## config.mk

```make
export PLATFORM = ihp-sg13g2
export DESIGN_NAME = main_control_fsm_flat
export DESIGN_NICKNAME = d
export VERILOG_FILES = /design/src/rtl/main_control_fsm_if.sv /design/src/rtl/main_control_fsm.sv /design/src/flat_wrapper.sv
export SDC_FILE = /design/constraint.sdc
export NUM_CORES = 1
export LEC_CHECK = 0
export BUFFER_PORTS_ARGS = -buffer_cell sg13g2_buf_2
export CORE_MARGIN = 24
export CORE_UTILIZATION = 50
export CTS_BUF_LIST = sg13g2_buf_4 sg13g2_buf_8
export DETAILED_ROUTE_END_ITERATION = 16
export GPL_TIMING_DRIVEN = 0
export HOLD_SLACK_MARGIN = 0.12
export PLACE_DENSITY = 0.87
export SLEW_MARGIN = 40
export SYNTH_ARGS = -nofsm -noshare
export SYNTH_HDL_FRONTEND = slang
export SYNTH_SLANG_ARGS = --single-unit
```

## constraint.sdc

```tcl
create_clock -name clk -period 1.2 [get_ports clk]
set_input_delay 0.06 -clock clk [delete_from_list [all_inputs] [get_ports clk]]
set_output_delay 0.06 -clock clk [all_outputs]
set_load 0.02 [all_outputs]
```

## src/rtl/main_control_fsm_if.sv

```systemverilog
// main_control_fsm_if
//   Bundles the opcode/memory-ready inputs and every control, debug and
//   status output of the multicycle main control unit.
//   master : the control FSM (consumes opcode/mem_ready, drives controls)
//   slave  : the datapath/environment side (drives opcode/mem_ready)
//
//   opcode        IR[31:26], stable from DECODE until the next FETCH completes
//   mem_ready     memory completes the current read/write this cycle
//   pc_write      unconditional PC load
//   pc_write_cond PC load if ALU zero (gated externally)
//   i_or_d        memory address select, 0=PC, 1=ALUOut
//   mem_read      memory read request
//   mem_write     memory write request
//   ir_write      IR load
//   mem_to_reg    write-back data select, 1=MDR
//   reg_dst       destination register select, 1=rd, 0=rt
//   reg_write     register file write
//   alu_src_a     ALU A select, 0=PC, 1=A
//   alu_src_b     ALU B select, 00=B 01=4 10=simm 11=simm<<2
//   alu_op        00 add, 01 sub, 10 use funct, 11 xor
//   pc_source     00 ALU result, 01 ALUOut, 10 jump target
//   illegal       one-cycle pulse after an undefined opcode is decoded
//   state         current state code (debug)
//   retired       wrapping count of completed instructions
interface main_control_fsm_if;
  logic [5:0]  opcode;
  logic        mem_ready;
  logic        pc_write;
  logic        pc_write_cond;
  logic        i_or_d;
  logic        mem_read;
  logic        mem_write;
  logic        ir_write;
  logic        mem_to_reg;
  logic        reg_dst;
  logic        reg_write;
  logic        alu_src_a;
  logic [1:0]  alu_src_b;
  logic [1:0]  alu_op;
  logic [1:0]  pc_source;
  logic        illegal;
  logic [3:0]  state;
  logic [15:0] retired;

  modport master (
    input  opcode, mem_ready,
    output pc_write, pc_write_cond, i_or_d, mem_read, mem_write, ir_write,
           mem_to_reg, reg_dst, reg_write, alu_src_a, alu_src_b, alu_op,
           pc_source, illegal, state, retired
  );

  modport slave (
    output opcode, mem_ready,
    input  pc_write, pc_write_cond, i_or_d, mem_read, mem_write, ir_write,
           mem_to_reg, reg_dst, reg_write, alu_src_a, alu_src_b, alu_op,
           pc_source, illegal, state, retired
  );
endinterface

```

## src/rtl/main_control_fsm.sv

```systemverilog
// main_control_fsm
//   Multicycle main control unit for the 32-bit processor. A Moore state
//   machine tracks the instruction phase and decodes every datapath enable,
//   mux select and the 2-bit alu_op from the current state. FETCH, MEMRD and
//   MEMWR wait on mem_ready. Retired instructions are counted (wrapping).
//
//   clk    single clock, rising edge
//   rst_n  asynchronous active-low reset
//   ctrl   main_control_fsm_if.master: opcode/mem_ready in, controls out
module main_control_fsm (
  input  logic               clk,
  input  logic               rst_n,
  main_control_fsm_if.master ctrl
);

  typedef enum logic [3:0] {
    S_RST     = 4'd0,
    S_FETCH   = 4'd1,
    S_DECODE  = 4'd2,
    S_MEMADR  = 4'd3,
    S_MEMRD   = 4'd4,
    S_MEMWB   = 4'd5,
    S_MEMWR   = 4'd6,
    S_EXEC    = 4'd7,
    S_ALUWB   = 4'd8,
    S_BRANCH  = 4'd9,
    S_JUMP    = 4'd10,
    S_XORI_EX = 4'd11,
    S_XORI_WB = 4'd12
  } state_t;

  typedef enum logic [5:0] {
    OP_RTYPE = 6'b000000,
    OP_LW    = 6'b100011,
    OP_SW    = 6'b101011,
    OP_BEQ   = 6'b000100,
    OP_J     = 6'b000010,
    OP_XORI  = 6'b001110
  } opcode_t;

  state_t      state_q;
  state_t      state_d;
  logic        opcode_legal;
  logic        retire;
  logic        illegal_q;
  logic [15:0] retired_q;

  always_comb begin
    opcode_legal = 1'b0;
    case (ctrl.opcode)
      OP_RTYPE, OP_LW, OP_SW, OP_BEQ, OP_J, OP_XORI: opcode_legal = 1'b1;
      default:                                       opcode_legal = 1'b0;
    endcase
  end

  // State register
  always_ff @(posedge clk or negedge rst_n) begin
    if (!rst_n) begin
      state_q <= S_RST;
    end else begin
      state_q <= state_d;
    end
  end

  // Next-state logic
  always_comb begin
    state_d = S_FETCH;
    case (state_q)
      S_RST:     state_d = S_FETCH;
      S_FETCH:   state_d = ctrl.mem_ready ? S_DECODE : S_FETCH;
      S_DECODE: begin
        case (ctrl.opcode)
          OP_LW, OP_SW: state_d = S_MEMADR;
          OP_RTYPE:     state_d = S_EXEC;
          OP_BEQ:       state_d = S_BRANCH;
          OP_J:         state_d = S_JUMP;
          OP_XORI:      state_d = S_XORI_EX;
          default:      state_d = S_FETCH;
        endcase
      end
      // Only lw/sw reach MEMADR, and opcode is held stable, so a single
      // compare against sw picks the memory direction.
      S_MEMADR:  state_d = (ctrl.opcode == OP_SW) ? S_MEMWR : S_MEMRD;
      S_MEMRD:   state_d = ctrl.mem_ready ? S_MEMWB : S_MEMRD;
      S_MEMWR:   state_d = ctrl.mem_ready ? S_FETCH : S_MEMWR;
      S_EXEC:    state_d = S_ALUWB;
      S_XORI_EX: state_d = S_XORI_WB;
      default:   state_d = S_FETCH;
    endcase
  end

  // Moore output decode; only pc_write/ir_write in FETCH look at an input
  always_comb begin
    ctrl.pc_write      = 1'b0;
    ctrl.pc_write_cond = 1'b0;
    ctrl.i_or_d        = 1'b0;
    ctrl.mem_read      = 1'b0;
    ctrl.mem_write     = 1'b0;
    ctrl.ir_write      = 1'b0;
    ctrl.mem_to_reg    = 1'b0;
    ctrl.reg_dst       = 1'b0;
    ctrl.reg_write     = 1'b0;
    ctrl.alu_src_a     = 1'b0;
    ctrl.alu_src_b     = 2'b00;
    ctrl.alu_op        = 2'b00;
    ctrl.pc_source     = 2'b00;
    case (state_q)
      S_FETCH: begin
        ctrl.mem_read  = 1'b1;
        ctrl.alu_src_b = 2'b01;
        ctrl.ir_write  = ctrl.mem_ready;
        ctrl.pc_write  = ctrl.mem_ready;
      end
      S_DECODE: begin
        ctrl.alu_src_b = 2'b11;
      end
      S_MEMADR: begin
        ctrl.alu_src_a = 1'b1;
        ctrl.alu_src_b = 2'b10;
      end
      S_MEMRD: begin
        ctrl.mem_read = 1'b1;
        ctrl.i_or_d   = 1'b1;
      end
      S_MEMWB: begin
        ctrl.reg_write  = 1'b1;
        ctrl.mem_to_reg = 1'b1;
      end
      S_MEMWR: begin
        ctrl.mem_write = 1'b1;
        ctrl.i_or_d    = 1'b1;
      end
      S_EXEC: begin
        ctrl.alu_src_a = 1'b1;
        ctrl.alu_op    = 2'b10;
      end
      S_ALUWB: begin
        ctrl.reg_write = 1'b1;
        ctrl.reg_dst   = 1'b1;
      end
      S_BRANCH: begin
        ctrl.alu_src_a     = 1'b1;
        ctrl.alu_op        = 2'b01;
        ctrl.pc_write_cond = 1'b1;
        ctrl.pc_source     = 2'b01;
      end
      S_JUMP: begin
        ctrl.pc_write  = 1'b1;
        ctrl.pc_source = 2'b10;
      end
      S_XORI_EX: begin
        ctrl.alu_src_a = 1'b1;
        ctrl.alu_src_b = 2'b10;
        ctrl.alu_op    = 2'b11;
      end
      S_XORI_WB: begin
        ctrl.reg_write = 1'b1;
      end
      default: begin
      end
    endcase
  end

  // An instruction retires on the edge leaving its final state
  always_comb begin
    retire = 1'b0;
    case (state_q)
      S_MEMWB, S_ALUWB, S_XORI_WB, S_BRANCH, S_JUMP: retire = 1'b1;
      S_MEMWR:                                       retire = ctrl.mem_ready;
      default:                                       retire = 1'b0;
    endcase
  end

  // Counter is reloaded every cycle (adding 0 when idle) so the register
  // always follows its own current value.
  always_ff @(posedge clk or negedge rst_n) begin
    if (!rst_n) begin
      illegal_q <= 1'b0;
      retired_q <= '0;
    end else begin
      illegal_q <= (state_q == S_DECODE) && !opcode_legal;
      retired_q <= retired_q + {15'd0, retire};
    end
  end

  assign ctrl.illegal = illegal_q;
  assign ctrl.retired = retired_q;
  assign ctrl.state   = state_q;

endmodule
```

## src/flat_wrapper.sv

```systemverilog
// flat-port wrapper written by rule: the top's interface ports become plain ports
module main_control_fsm_flat 
  (clk, rst_n, ctrl_opcode, ctrl_mem_ready, ctrl_pc_write, ctrl_pc_write_cond, ctrl_i_or_d, ctrl_mem_read, ctrl_mem_write, ctrl_ir_write, ctrl_mem_to_reg, ctrl_reg_dst, ctrl_reg_write, ctrl_alu_src_a, ctrl_alu_src_b, ctrl_alu_op, ctrl_pc_source, ctrl_illegal, ctrl_state, ctrl_retired);
  main_control_fsm_if ctrl_i ();
  input  logic clk;
  input  logic rst_n;
  input wire logic [$bits(ctrl_i.opcode)-1:0] ctrl_opcode;
  input wire logic [$bits(ctrl_i.mem_ready)-1:0] ctrl_mem_ready;
  output wire logic [$bits(ctrl_i.pc_write)-1:0] ctrl_pc_write;
  output wire logic [$bits(ctrl_i.pc_write_cond)-1:0] ctrl_pc_write_cond;
  output wire logic [$bits(ctrl_i.i_or_d)-1:0] ctrl_i_or_d;
  output wire logic [$bits(ctrl_i.mem_read)-1:0] ctrl_mem_read;
  output wire logic [$bits(ctrl_i.mem_write)-1:0] ctrl_mem_write;
  output wire logic [$bits(ctrl_i.ir_write)-1:0] ctrl_ir_write;
  output wire logic [$bits(ctrl_i.mem_to_reg)-1:0] ctrl_mem_to_reg;
  output wire logic [$bits(ctrl_i.reg_dst)-1:0] ctrl_reg_dst;
  output wire logic [$bits(ctrl_i.reg_write)-1:0] ctrl_reg_write;
  output wire logic [$bits(ctrl_i.alu_src_a)-1:0] ctrl_alu_src_a;
  output wire logic [$bits(ctrl_i.alu_src_b)-1:0] ctrl_alu_src_b;
  output wire logic [$bits(ctrl_i.alu_op)-1:0] ctrl_alu_op;
  output wire logic [$bits(ctrl_i.pc_source)-1:0] ctrl_pc_source;
  output wire logic [$bits(ctrl_i.illegal)-1:0] ctrl_illegal;
  output wire logic [$bits(ctrl_i.state)-1:0] ctrl_state;
  output wire logic [$bits(ctrl_i.retired)-1:0] ctrl_retired;
  assign ctrl_i.opcode = ctrl_opcode;
  assign ctrl_i.mem_ready = ctrl_mem_ready;
  assign ctrl_pc_write = ctrl_i.pc_write;
  assign ctrl_pc_write_cond = ctrl_i.pc_write_cond;
  assign ctrl_i_or_d = ctrl_i.i_or_d;
  assign ctrl_mem_read = ctrl_i.mem_read;
  assign ctrl_mem_write = ctrl_i.mem_write;
  assign ctrl_ir_write = ctrl_i.ir_write;
  assign ctrl_mem_to_reg = ctrl_i.mem_to_reg;
  assign ctrl_reg_dst = ctrl_i.reg_dst;
  assign ctrl_reg_write = ctrl_i.reg_write;
  assign ctrl_alu_src_a = ctrl_i.alu_src_a;
  assign ctrl_alu_src_b = ctrl_i.alu_src_b;
  assign ctrl_alu_op = ctrl_i.alu_op;
  assign ctrl_pc_source = ctrl_i.pc_source;
  assign ctrl_illegal = ctrl_i.illegal;
  assign ctrl_state = ctrl_i.state;
  assign ctrl_retired = ctrl_i.retired;
  main_control_fsm u_core (.clk(clk), .rst_n(rst_n), .ctrl(ctrl_i));
endmodule
```

**After elaboration in Yosys (flattened, before gate mapping)**

Index checks and enable logic that the tools add are counted.

- Logic and storage cells: 53
- Bits of input ports: 9
- Output and inout bits: 37
- Flip-flop bits (word level): 21

- Equality and inequality tests: 17
- $add $sub $neg: 1
- Reductions and logical operators: 11
- Muxes and demuxes: 21

Operator list:

| operator | number |
|---|---|
| one-hot mux 4 bit (7 select lines) | 1 |
| == test 4 bit (second input constant) | 5 |
| one-hot mux 4 bit (5 select lines) | 1 |
| adder 16 x 1 -> 16 bit | 1 |
| == test 4 x 3 -> 1 bit (second input constant) | 4 |
| == test 6 bit (second input constant) | 2 |
| one-hot mux 2 bit (3 select lines) | 2 |
| two-way mux 1 bit | 11 |
| == test 4 x 2 -> 1 bit (second input constant) | 2 |
| OR reduction 2 bit | 4 |
| == test 6 x 2 -> 1 bit (second input constant) | 1 |
| == test 6 x 3 -> 1 bit (second input constant) | 1 |
| == test 6 x 4 -> 1 bit (second input constant) | 1 |
| zero test 6 bit | 1 |
| OR reduction 6 bit | 1 |
| OR reduction 5 bit | 1 |
| == test 4 x 1 -> 1 bit (second input constant) | 1 |
| two-way mux 2 bit | 2 |
| one-hot mux 1 bit (2 select lines) | 2 |
| one-hot mux 2 bit (2 select lines) | 1 |
| OR reduction 4 bit | 1 |
| two-way mux 3 bit | 1 |
| OR reduction 3 bit | 1 |
| logical AND 1 bit | 1 |
| zero test 1 bit | 1 |

**Longest topological paths before layout**

Gate-level depths: netlist of run 1.

- Depth after elaboration: 5
- Depth in mapped cells: 8
- Mapped depth without buffers: 5

**Worst setup path before layout of run 1**

OpenSTA, ideal clock, no wires.

- Kind: register -> register
- From: reg u_core.state_q[2], in the netlist u_core.ctrl.state[2]
- To: reg u_core.retired_q[7], in the netlist u_core.ctrl.retired[7]
- Setup time: 0.125 ns
- Path buffers: 2
- Data required time: 1.075 ns
- Stages on the path, launching flop included: 8
- Data arrival time: 1.031 ns
- Slack: 0.044 ns
- Clock period less this slack: 1.156 ns
- Cells stage by stage: dfrbpq_1 > or2_2 > and3_1 > and4_1 > buf_8 > buf_16 > nand3_1 > xnor2_1

- Longest elaborated chain between the ends: 4
- Elaborated cells on any way between the ends: 9
- Those cells by class: add/sub: 1; eq/ne: 6; mux: 1; reduce/logical: 1

Ends and longest elaborated chain:

| item | line | source |
|---|---|---|
| from (decl) | main_control_fsm.sv:41 | `state_t state_q;` |
| from (signal assigned) | main_control_fsm.sv:61 | `state_q <= state_d;` |
| == test 4 x 3 -> 1 bit / == test 4 bit (equally long branches) | main_control_fsm.sv:167 | `case (state_q)` |
| OR reduction 5 bit | main_control_fsm.sv:167 |  |
| one-hot mux 1 bit (2 select lines) (*) | main_control_fsm.sv:167 |  |
| adder 16 x 1 -> 16 bit (*) | main_control_fsm.sv:182 | `retired_q <= retired_q + {15'd0, retire};` |
| to (signal assigned) | main_control_fsm.sv:182 |  |
| to (decl) | main_control_fsm.sv:46 | `logic [15:0] retired_q;` |

Mark *: on every way between the ends. The rest lies on a longest branch, timed or not.

**Worst setup path after layout of run 1**

- From: reg u_core.state_q[1], in the netlist u_core.ctrl.state[1]
- To: reg u_core.retired_q[14], in the netlist u_core.ctrl.retired[14]

Same word-level chain as after synthesis.

==> results.toml, run 1 <==
[outcome]
outcome = "finished, final reports clean"

[timing]
relSlewSlack = 0.910
timing.fmax_mhz = 872
fin_hold_ws_ns = 0.135
finalHoldViolations = 0
setup-violations-final = 0
skew_ns = 0.00233
worstMarginPinSlew_ns = 0.227
drv_fanout = 0
rsz0062_at_grt = "false"
finalCritPeriodShare = 0.956
maxSlewViolCount = 0
post-route-min-period_ns = 1.15

[synthesis]
yosysWarnings = 1
syn_area_sq_mm = 0.00229
ys_ff_latch = 21
yosysSeqAreaShare = 0.449
synth_flop_cell = "dfrbpq_1"
synth.distinct_cells = 26
synthCells = 140
syn_nets = 149
avgSynthCellArea_sq_um = 16.4

[floorplan]
die-area_sq_mm = 0.0134
die_x_microns = 116
tapCellCount = 0
coreArea_sq_mm = 0.00432
rows = 17
fp.dieH_microns = 116
start_util = 0.530
ioPinCount = 46

[power_and_ir_drop]
ir_worst_vdd_mv = 7.13
leakage_nw = 108
p_per_area_mw_per_mm2 = 860

[critical_path]
end_kind = "flop"
critPathKind = "reg2reg"
crit_arrival_ns = 1.22
reg2reg_from = "u_core.ctrl.state[1]"
r2r_cells = 8
reg2reg_slack_ns = 0.05
critPathRequiredTime_ns = 1.27
cp_max_fo = 8
reg2reg_to = "u_core.ctrl.retired[14]"
startpoint_type = "flop"

[drt]
num_vias = 1250
drt_iter0_markers = 86
wl_microns = 5100
dr.pass1.iters = 4
vias_per_cell = 5.92
ant_nets = 0
detail_route.wl_per_cell_microns = 24.2
drc = 0

[cts]
cts_tree = "done"
cts_max_level = 2
clk_latency_ns = 0.19
cts_root_buf = "buf_4"
clk_pin_slew_ns = 0.04
clk_path_buf_depth = 2
cts.sink_count = 21
cts_made_buffers = 5

[placement]
place_hpwl_microns = 4100
port_buffers = 45
post_dp_cell_area_sq_mm = 0.00276
gp_congestion = 0.502

[hold_path]
min_to = "u_core.ctrl.state[3]"
holdPathStages = 4
hp-start = "ctrl_opcode[0]"
hold_path_class = "in2reg"

[final_layout]
final_cell_mix = "buf_2 (49), xnor2_1 (17), dfrbpq_1 (16)"
final_nets = 219
final_area_sq_mm = 0.00298
area_delta_synth_final_pct = 30.3
drive_gt1_frac = 0.351
num_antenna_cells = 0
layout_commonest_cell = "buf_2"
postLayoutCoreUtil = 0.691

[grt]
grtUsageTotal = 0.0514
grt_pass1_wl_microns = 7880
grt_remaining_overflow = 0
antenna_found_initial = 0
grt_pass1_vias = 1258
grt_start_max_net_pins = 9

[flow_run]
cap_viol_max_count = 0
-- where the power goes --
group          switching [mW]  total [mW]  internal (mW)
combinational           0.565        1.03          0.468
sequential             0.0865        1.22           1.13
clock                   0.154       0.314          0.161
-- metal layers --
metal   track usage  up-vias  wire, microns
Metal1            -      639              -
Metal2        0.141      562           2880
Metal3       0.0728       49           2020
Metal4            0        0            205
Metal5            0        -              0
-- sequential cells by signal, summed over array words and instances (netlist names) --
name                 flops
u_core.ctrl.illegal      1
u_core.ctrl.state        4
u_core.ctrl.retired     16
-- cell usage after synthesis (all sizes together) (3+ instances only) --
library cell	number	area, sq um
dfrbpq	21	1030
xnor2	17	247
nand3	15	136
nor2	14	102
nand2	12	87.1
buf	8	169
nand2b	8	72.6
nand4	6	65.3
o21ai	6	54.4
a21oi	5	45.4
inv	5	27.2
nor3	5	45.4
and2	3	27.2
nor4	3	32.7
-- final cells by class --
class,instances,area (sq um)
Clock inverter,3,16.3
Sequential cell,21,1040
Inverter,5,27.2
Fill cell,198,1330
Multi-Input combinational cell,106,1100
Clock buffer,5,72.6
Buffer,7,123
Timing Repair Buffer,64,611
-- critical path, stage by stage, from the launching register on --
cell,delay (ns)
dfrbpq_2,0.21
and2_1,0.11
or3_2,0.10
and4_1,0.18
buf_8,0.09
buf_16,0.06
buf_8,0.07
nand3_1,0.10
xnor2_1,0.11
-- worst max path at each step --
stage / start / end / slack, ns / depth (start not counted)
after floorplan: u_core.ctrl.state[2] / u_core.ctrl.retired[7] / 0.04 / 7
after global placement: u_core.ctrl.state[2] / u_core.ctrl.retired[7] / 0.07 / 7
after detailed placement: u_core.ctrl.state[2] / u_core.ctrl.retired[14] / -0.15 / 8
after CTS: u_core.ctrl.state[2] / u_core.ctrl.retired[14] / -0.02 / 8
after global routing: u_core.ctrl.state[1] / ctrl_pc_source[0] / 0.002 / 6
final: u_core.ctrl.state[1] / u_core.ctrl.retired[14] / 0.05 / 8
-- kinds of logic after synthesis --
group,Yosys count,synth area share
AND/OR/NAND/NOR,75,0.295
flip-flops,21,0.449
XOR/XNOR,18,0.114
AO/OA/AOI/OAI,13,0.0563
buffers and inverters,13,0.0856
-- repair_timing --
item / CTS / global route
setup buffers: 4 / 3
hold buffers: 3 / 0
gates resized for setup: 9 / 12
pin swaps: 3 / 7
endpoints found under the hold margin: 3 / 0
setup endpoints to repair: 14 / 21
-- metrics by stage --
stage / worst slack [ns] / total power [mW] / TNS (ns) / std cells
floorplan: 0.0440 / 1.81 / 0 / 140
global placement: 0.0718 / 2.14 / 0 / 185
detailed placement: -0.152 / 2.18 / -0.945 / 194
CTS: -0.0247 / 2.55 / -0.0247 / 209
global route: 0.00185 / 2.70 / 0 / 211
finish: 0.0528 / 2.57 / 0 / 211
(Power assumes the default switching activity.)
==> run 2, diff against run 1 <==
BUFFER_PORTS_ARGS = -buffer_cell sg13g2_buf_4   (was -buffer_cell sg13g2_buf_2)
CTS_BUF_LIST = not set   (was sg13g2_buf_4 sg13g2_buf_8)
==> run 2 against run 1 <==
Clock skew is 0.0041 ns higher. Sequential power hardly changed. Largest cell class is now non-clock buffers. Critical path type unchanged. Utilization is 8.7 points higher. Die area stayed put. Largest power group is now combinational cells. Final area is 13% higher.
==> results.toml, run 2 (synthesis results as in run 1) <==
[critical_path]
cp_slowest_cell = "dfrbpq_2"
end_kind = "flop"
critPathKind = "reg2reg"
startpoint_type = "flop"
crit_arrival_ns = 1.23
critPathRequiredTime_ns = 1.27
slowest_delay_ns = 0.22
cp_max_fo = 8
crit_chain = "buf_2 -> buf_8 -> nand3_1 -> and4_1 -> buf_8 -> buf_16 -> buf_16 -> nand3_1 -> xnor2_1"

[floorplan]
die_x_microns = 116
die-area_sq_mm = 0.0134
start_util = 0.530
rows = 17
tapCellCount = 0
fp.dieH_microns = 116
coreArea_sq_mm = 0.00432
ioPinCount = 46

[grt]
antenna_found_initial = 0
grtUsageTotal = 0.0542
grt_pass1_wl_microns = 8160
grt_start_max_net_pins = 9
grt_remaining_overflow = 0
grt_pass1_vias = 1201

[timing]
finalHoldViolations = 0
rsz0062_at_grt = "true"
skew_ns = 0.00647
post-route-min-period_ns = 1.16
setup_ws_ns = 0.0423
worstMarginPinSlew_ns = 0.222
setup-violations-final = 0
drv_fanout = 0
relSlewSlack = 0.911
finalCritPeriodShare = 0.965
timing.fmax_mhz = 864
fin_hold_ws_ns = 0.136
maxSlewViolCount = 0

[placement]
gp_congestion = 0.490
place_hpwl_microns = 4230
port_buffers = 45
post_dp_cell_area_sq_mm = 0.00300
pre_cts_slack_ns = -0.213

[cts]
cts_tree = "done"
cts_max_level = 2
clk_latency_ns = 0.19
clk_path_buf_depth = 2
clk_pin_slew_ns = 0.07
cts.sink_count = 21
cts_root_buf = "buf_2"
cts_made_buffers = 5

[power_and_ir_drop]
leakage_nw = 95.5
p_per_area_mw_per_mm2 = 811
power.total_mw = 2.72
ir_worst_vdd_mv = 7.49

[final_layout]
final_nets = 225
layout_commonest_cell = "buf_4"
area_delta_synth_final_pct = 46.7
largest_register_ffs = 16
final_area_sq_mm = 0.00336
drive_gt1_frac = 0.350
final_cell_mix = "buf_4 (47), xnor2_1 (17), buf_1 (15), nand3_1 (15), dfrbpq_1 (15)"
num_antenna_cells = 0

[drt]
ant_nets = 0
num_vias = 1263
vias_per_cell = 5.82
detail_route.wl_per_cell_microns = 25.3
drc = 0
wl_microns = 5500
dr.pass1.iters = 4
drt_iter0_markers = 111

[flow_run]
cap_viol_max_count = 0

[outcome]
outcome = "finished, final reports clean"

[hold_path]
hold_path_class = "in2reg"
run 2: cell types whose count changed in the layout (fill, tap and decap cells not counted), moves of 2 or more:
cell and change:
dlygate4sd3_1 +3, nand2_2 -2, buf_16 +2, buf_2 -42, nand2_1 +2, buf_4 +42
run 2: stage by stage:
step	instances	util	setup TNS, ns
after floorplan	140	-	0
after global placement	185	0.682	0
after detailed placement	193	0.695	-1.48
after CTS	211	0.756	-0.00257
after global routing	217	0.778	-0.0868
final	217	0.778	0
run 2: power breakdown:
part           switching (mW)  total (mW)  internal, mW
Combinational           0.595        1.26         0.665
Clock                   0.148       0.239        0.0909
Sequential             0.0955        1.23          1.13
run 2: what timing repair did:
item | in CTS | in global routing
hold buffers | 6 | 0
gates cloned | 0 | 0
endpoints found under the hold margin | 6 | 0
resized for setup | 15 | 11
setup endpoints to repair | 17 | 23
pin swaps | 4 | 5
setup buffers | 4 | 6
run 2: critical path: cells and delay by family, from the launching register on:
family | cells | cell delay [ns]
buffers and inverters | 5 | 0.41
AND/OR/NAND/NOR | 3 | 0.31
flip-flops | 1 | 0.22
XOR/XNOR | 1 | 0.11
run 2: per-layer routing:
layer   GRT usage  wire (microns)  up-vias
Metal2      0.154            3260      569
Metal5          0               0        -
Metal4    0.00171             270        0
Metal1          -               -      645
Metal3     0.0713            1970       49
run 2: path summary, 6_finish.rpt:
kind                                      endpoint                   start  slack (ns)  cells past startpoint
max reg2reg                u_core.ctrl.retired[10]    u_core.ctrl.state[3]        0.04                      9
max in group asynchronous  u_core.ctrl.retired[10]                   rst_n        0.23                      4
min in group asynchronous     u_core.ctrl.state[3]                   rst_n        0.42                      2
min reg2reg                 u_core.ctrl.retired[0]  u_core.ctrl.retired[0]        0.30                      1
max                        u_core.ctrl.retired[10]    u_core.ctrl.state[3]        0.04                      9
min                           u_core.ctrl.state[0]          ctrl_opcode[2]        0.14                      3
run 2: area by class of cell:
| type | instances | area [sq um] |
|---|---|---|
| clock buffer | 5 | 45.4 |
| multi-input combinational | 106 | 1090 |
| sequential | 21 | 1040 |
| buffer | 8 | 169 |
| inverter | 5 | 27.2 |
| timing repair buffer | 69 | 969 |
| clock inverter | 3 | 16.3 |
| fill | 169 | 960 |
==> run 3, diff against run 2 <==
==> constraint.sdc (replaced) <==
create_clock -name clk -period 1.2 [get_ports clk]
set_input_delay 0 -clock clk [delete_from_list [all_inputs] [get_ports clk]]
set_output_delay 0 -clock clk [all_outputs]
set_load 0.02 [all_outputs]
==> run 3 against run 2 <==
Final area increased by 0.86%. Critical path depth increased by 1. Sequential share of layout area decreased by 0.32 points. Clock power increased by 2%. Register-to-register slack about the same. Maximum frequency decreased by 1.3%. Sequential power about the same. Critical path type is now in2reg. Utilization increased by 0.67 points. Clock skew increased by 0.0058 ns. Count of clock-buffer cells in the layout unchanged.
==> results.toml, run 3 (synthesis results as in run 1) <==
[timing]
finalHoldViolations = 0
fin_hold_ws_ns = 0.301
post-route-min-period_ns = 1.17
relSlewSlack = 0.908
timing.fmax_mhz = 853
rsz0062_at_grt = "true"
skew_ns = 0.0123
setup-violations-final = 0
drv_fanout = 0
tns_ns = 0
setup_ws_ns = 0.0275
finalCritPeriodShare = 0.977
maxSlewViolCount = 0
worstMarginPinSlew_ns = 0.231

[cts]
cts.sink_count = 21
clk_pin_slew_ns = 0.06
cts_made_buffers = 5
clk_path_buf_depth = 2
clk_latency_ns = 0.20
cts_max_level = 2
cts_root_buf = "buf_2"
cts_tree = "done"

[grt]
grt_pass1_wl_microns = 8340
grtUsageTotal = 0.0550
grt_remaining_overflow = 0
grt_start_max_net_pins = 9
antenna_found_initial = 0
grt_pass1_vias = 1232

[hold_path]
hold_path_class = "reg2reg"
holdPathStages = 1
hp-start = "u_core.ctrl.retired[0]"

[drt]
wl_metal2_microns = 3340
ant_nets = 0
metal4_length_microns = 197
detail_route.wl_per_cell_microns = 25.0
drc = 0
dr.pass1.iters = 4
num_vias = 1242
drt_iter0_markers = 92
vias_per_cell = 5.67
dr_wl_metal3_microns = 1930
wl_microns = 5470

[placement]
gp_congestion = 0.490
port_buffers = 45
post_dp_cell_area_sq_mm = 0.00300
place_hpwl_microns = 4230
dp_cells = 193
pre_cts_slack_ns = -0.213

[floorplan]
die_x_microns = 116
die-area_sq_mm = 0.0134
coreArea_sq_mm = 0.00432
start_util = 0.530
tapCellCount = 0
ioPinCount = 46
rows = 17
fp.dieH_microns = 116

[final_layout]
multi_input_area_sq_mm = 0.00108
largest_register_ffs = 16
area_delta_synth_final_pct = 47.9
fillCellCount = 164
layout_commonest_cell = "buf_4"
final_area_sq_mm = 0.00339
postLayoutCoreUtil = 0.784
final_cells = 219
drive_gt1_frac = 0.329
final_cell_mix = "buf_4 (46), xnor2_1 (17), dfrbpq_1 (16)"
num_antenna_cells = 0
final_nets = 227
regArea_sq_mm = 0.00104

[flow_run]
cap_viol_max_count = 0

[critical_path]
critPathRequiredTime_ns = 1.27
crit_arrival_ns = 1.24
r2r_cells = 9
startpoint_type = "input pin"
reg2reg_from = "u_core.ctrl.state[3]"
cp_max_fo = 8
end_kind = "flop"
critPathKind = "in2reg"
critPathLaunch = "ctrl_mem_ready"

[outcome]
outcome = "finished, final reports clean"

[power_and_ir_drop]
ir_worst_vdd_mv = 5.13
p_per_area_mw_per_mm2 = 799
leakage_nw = 94.9
power.total_mw = 2.71
## run 3: cell count changes in the layout (fill, tap and decap cells not counted)
cell | before | now
nand2b_2 | 3 | 1
dfrbpq_2 | 6 | 5
dlygate4sd3_1 | 6 | 10
buf_4 | 47 | 46
nor2_2 | 2 | 1
dfrbpq_1 | 15 | 16
buf_1 | 15 | 13
buf_2 | 7 | 8
nand2b_1 | 5 | 7
nor2_1 | 12 | 13
## run 3: cell type report
class	count	area share
inverters	5	0.00803
repair buffers	71	0.299
flip-flops and latches	21	0.306
clock inverters	3	0.00482
plain buffers	8	0.0498
clock buffers	5	0.0134
multi-input cells	106	0.318
## run 3: repair_timing
action | CTS | global route
endpoints found under the setup margin | 12 | 19
resized for setup | 13 | 8
setup buffers | 4 | 4
pin swaps | 4 | 4
hold buffers | 10 | 0
hold endpoints to repair | 7 | 0
## run 3: worst paths after layout
check	slack [ns]	end
setup / recovery	0.03	u_core.ctrl.retired[10]
min in group asynchronous	0.35	u_core.ctrl.state[3]
hold reg to reg	0.30	u_core.ctrl.retired[0]
hold / removal	0.30	u_core.ctrl.retired[0]
max in group asynchronous	0.28	u_core.ctrl.retired[10]
setup reg to reg	0.04	u_core.ctrl.retired[10]
## run 3: where the power goes
| group | switching [mW] | internal [mW] |
|---|---|---|
| sequential | 0.0952 | 1.13 |
| clock | 0.153 | 0.0910 |
| combinational | 0.589 | 0.651 |
## run 3: worst max-delay path, stage by stage
cell           delay (ns)
dlygate4sd3_1        0.35
buf_4                0.10
and2_1               0.11
or3_2                0.10
and4_1               0.17
buf_8                0.09
buf_16               0.07
buf_16               0.06
nand3_1              0.09
xnor2_1              0.11
## run 3: per-layer routing
layer   GRT usage  vias to the layer above  share of wire
Metal1          -                      647              -
Metal4    0.00171                        0          0.036
Metal2      0.158                      546           0.61
Metal5          0                        -              0
Metal3     0.0715                       49           0.35
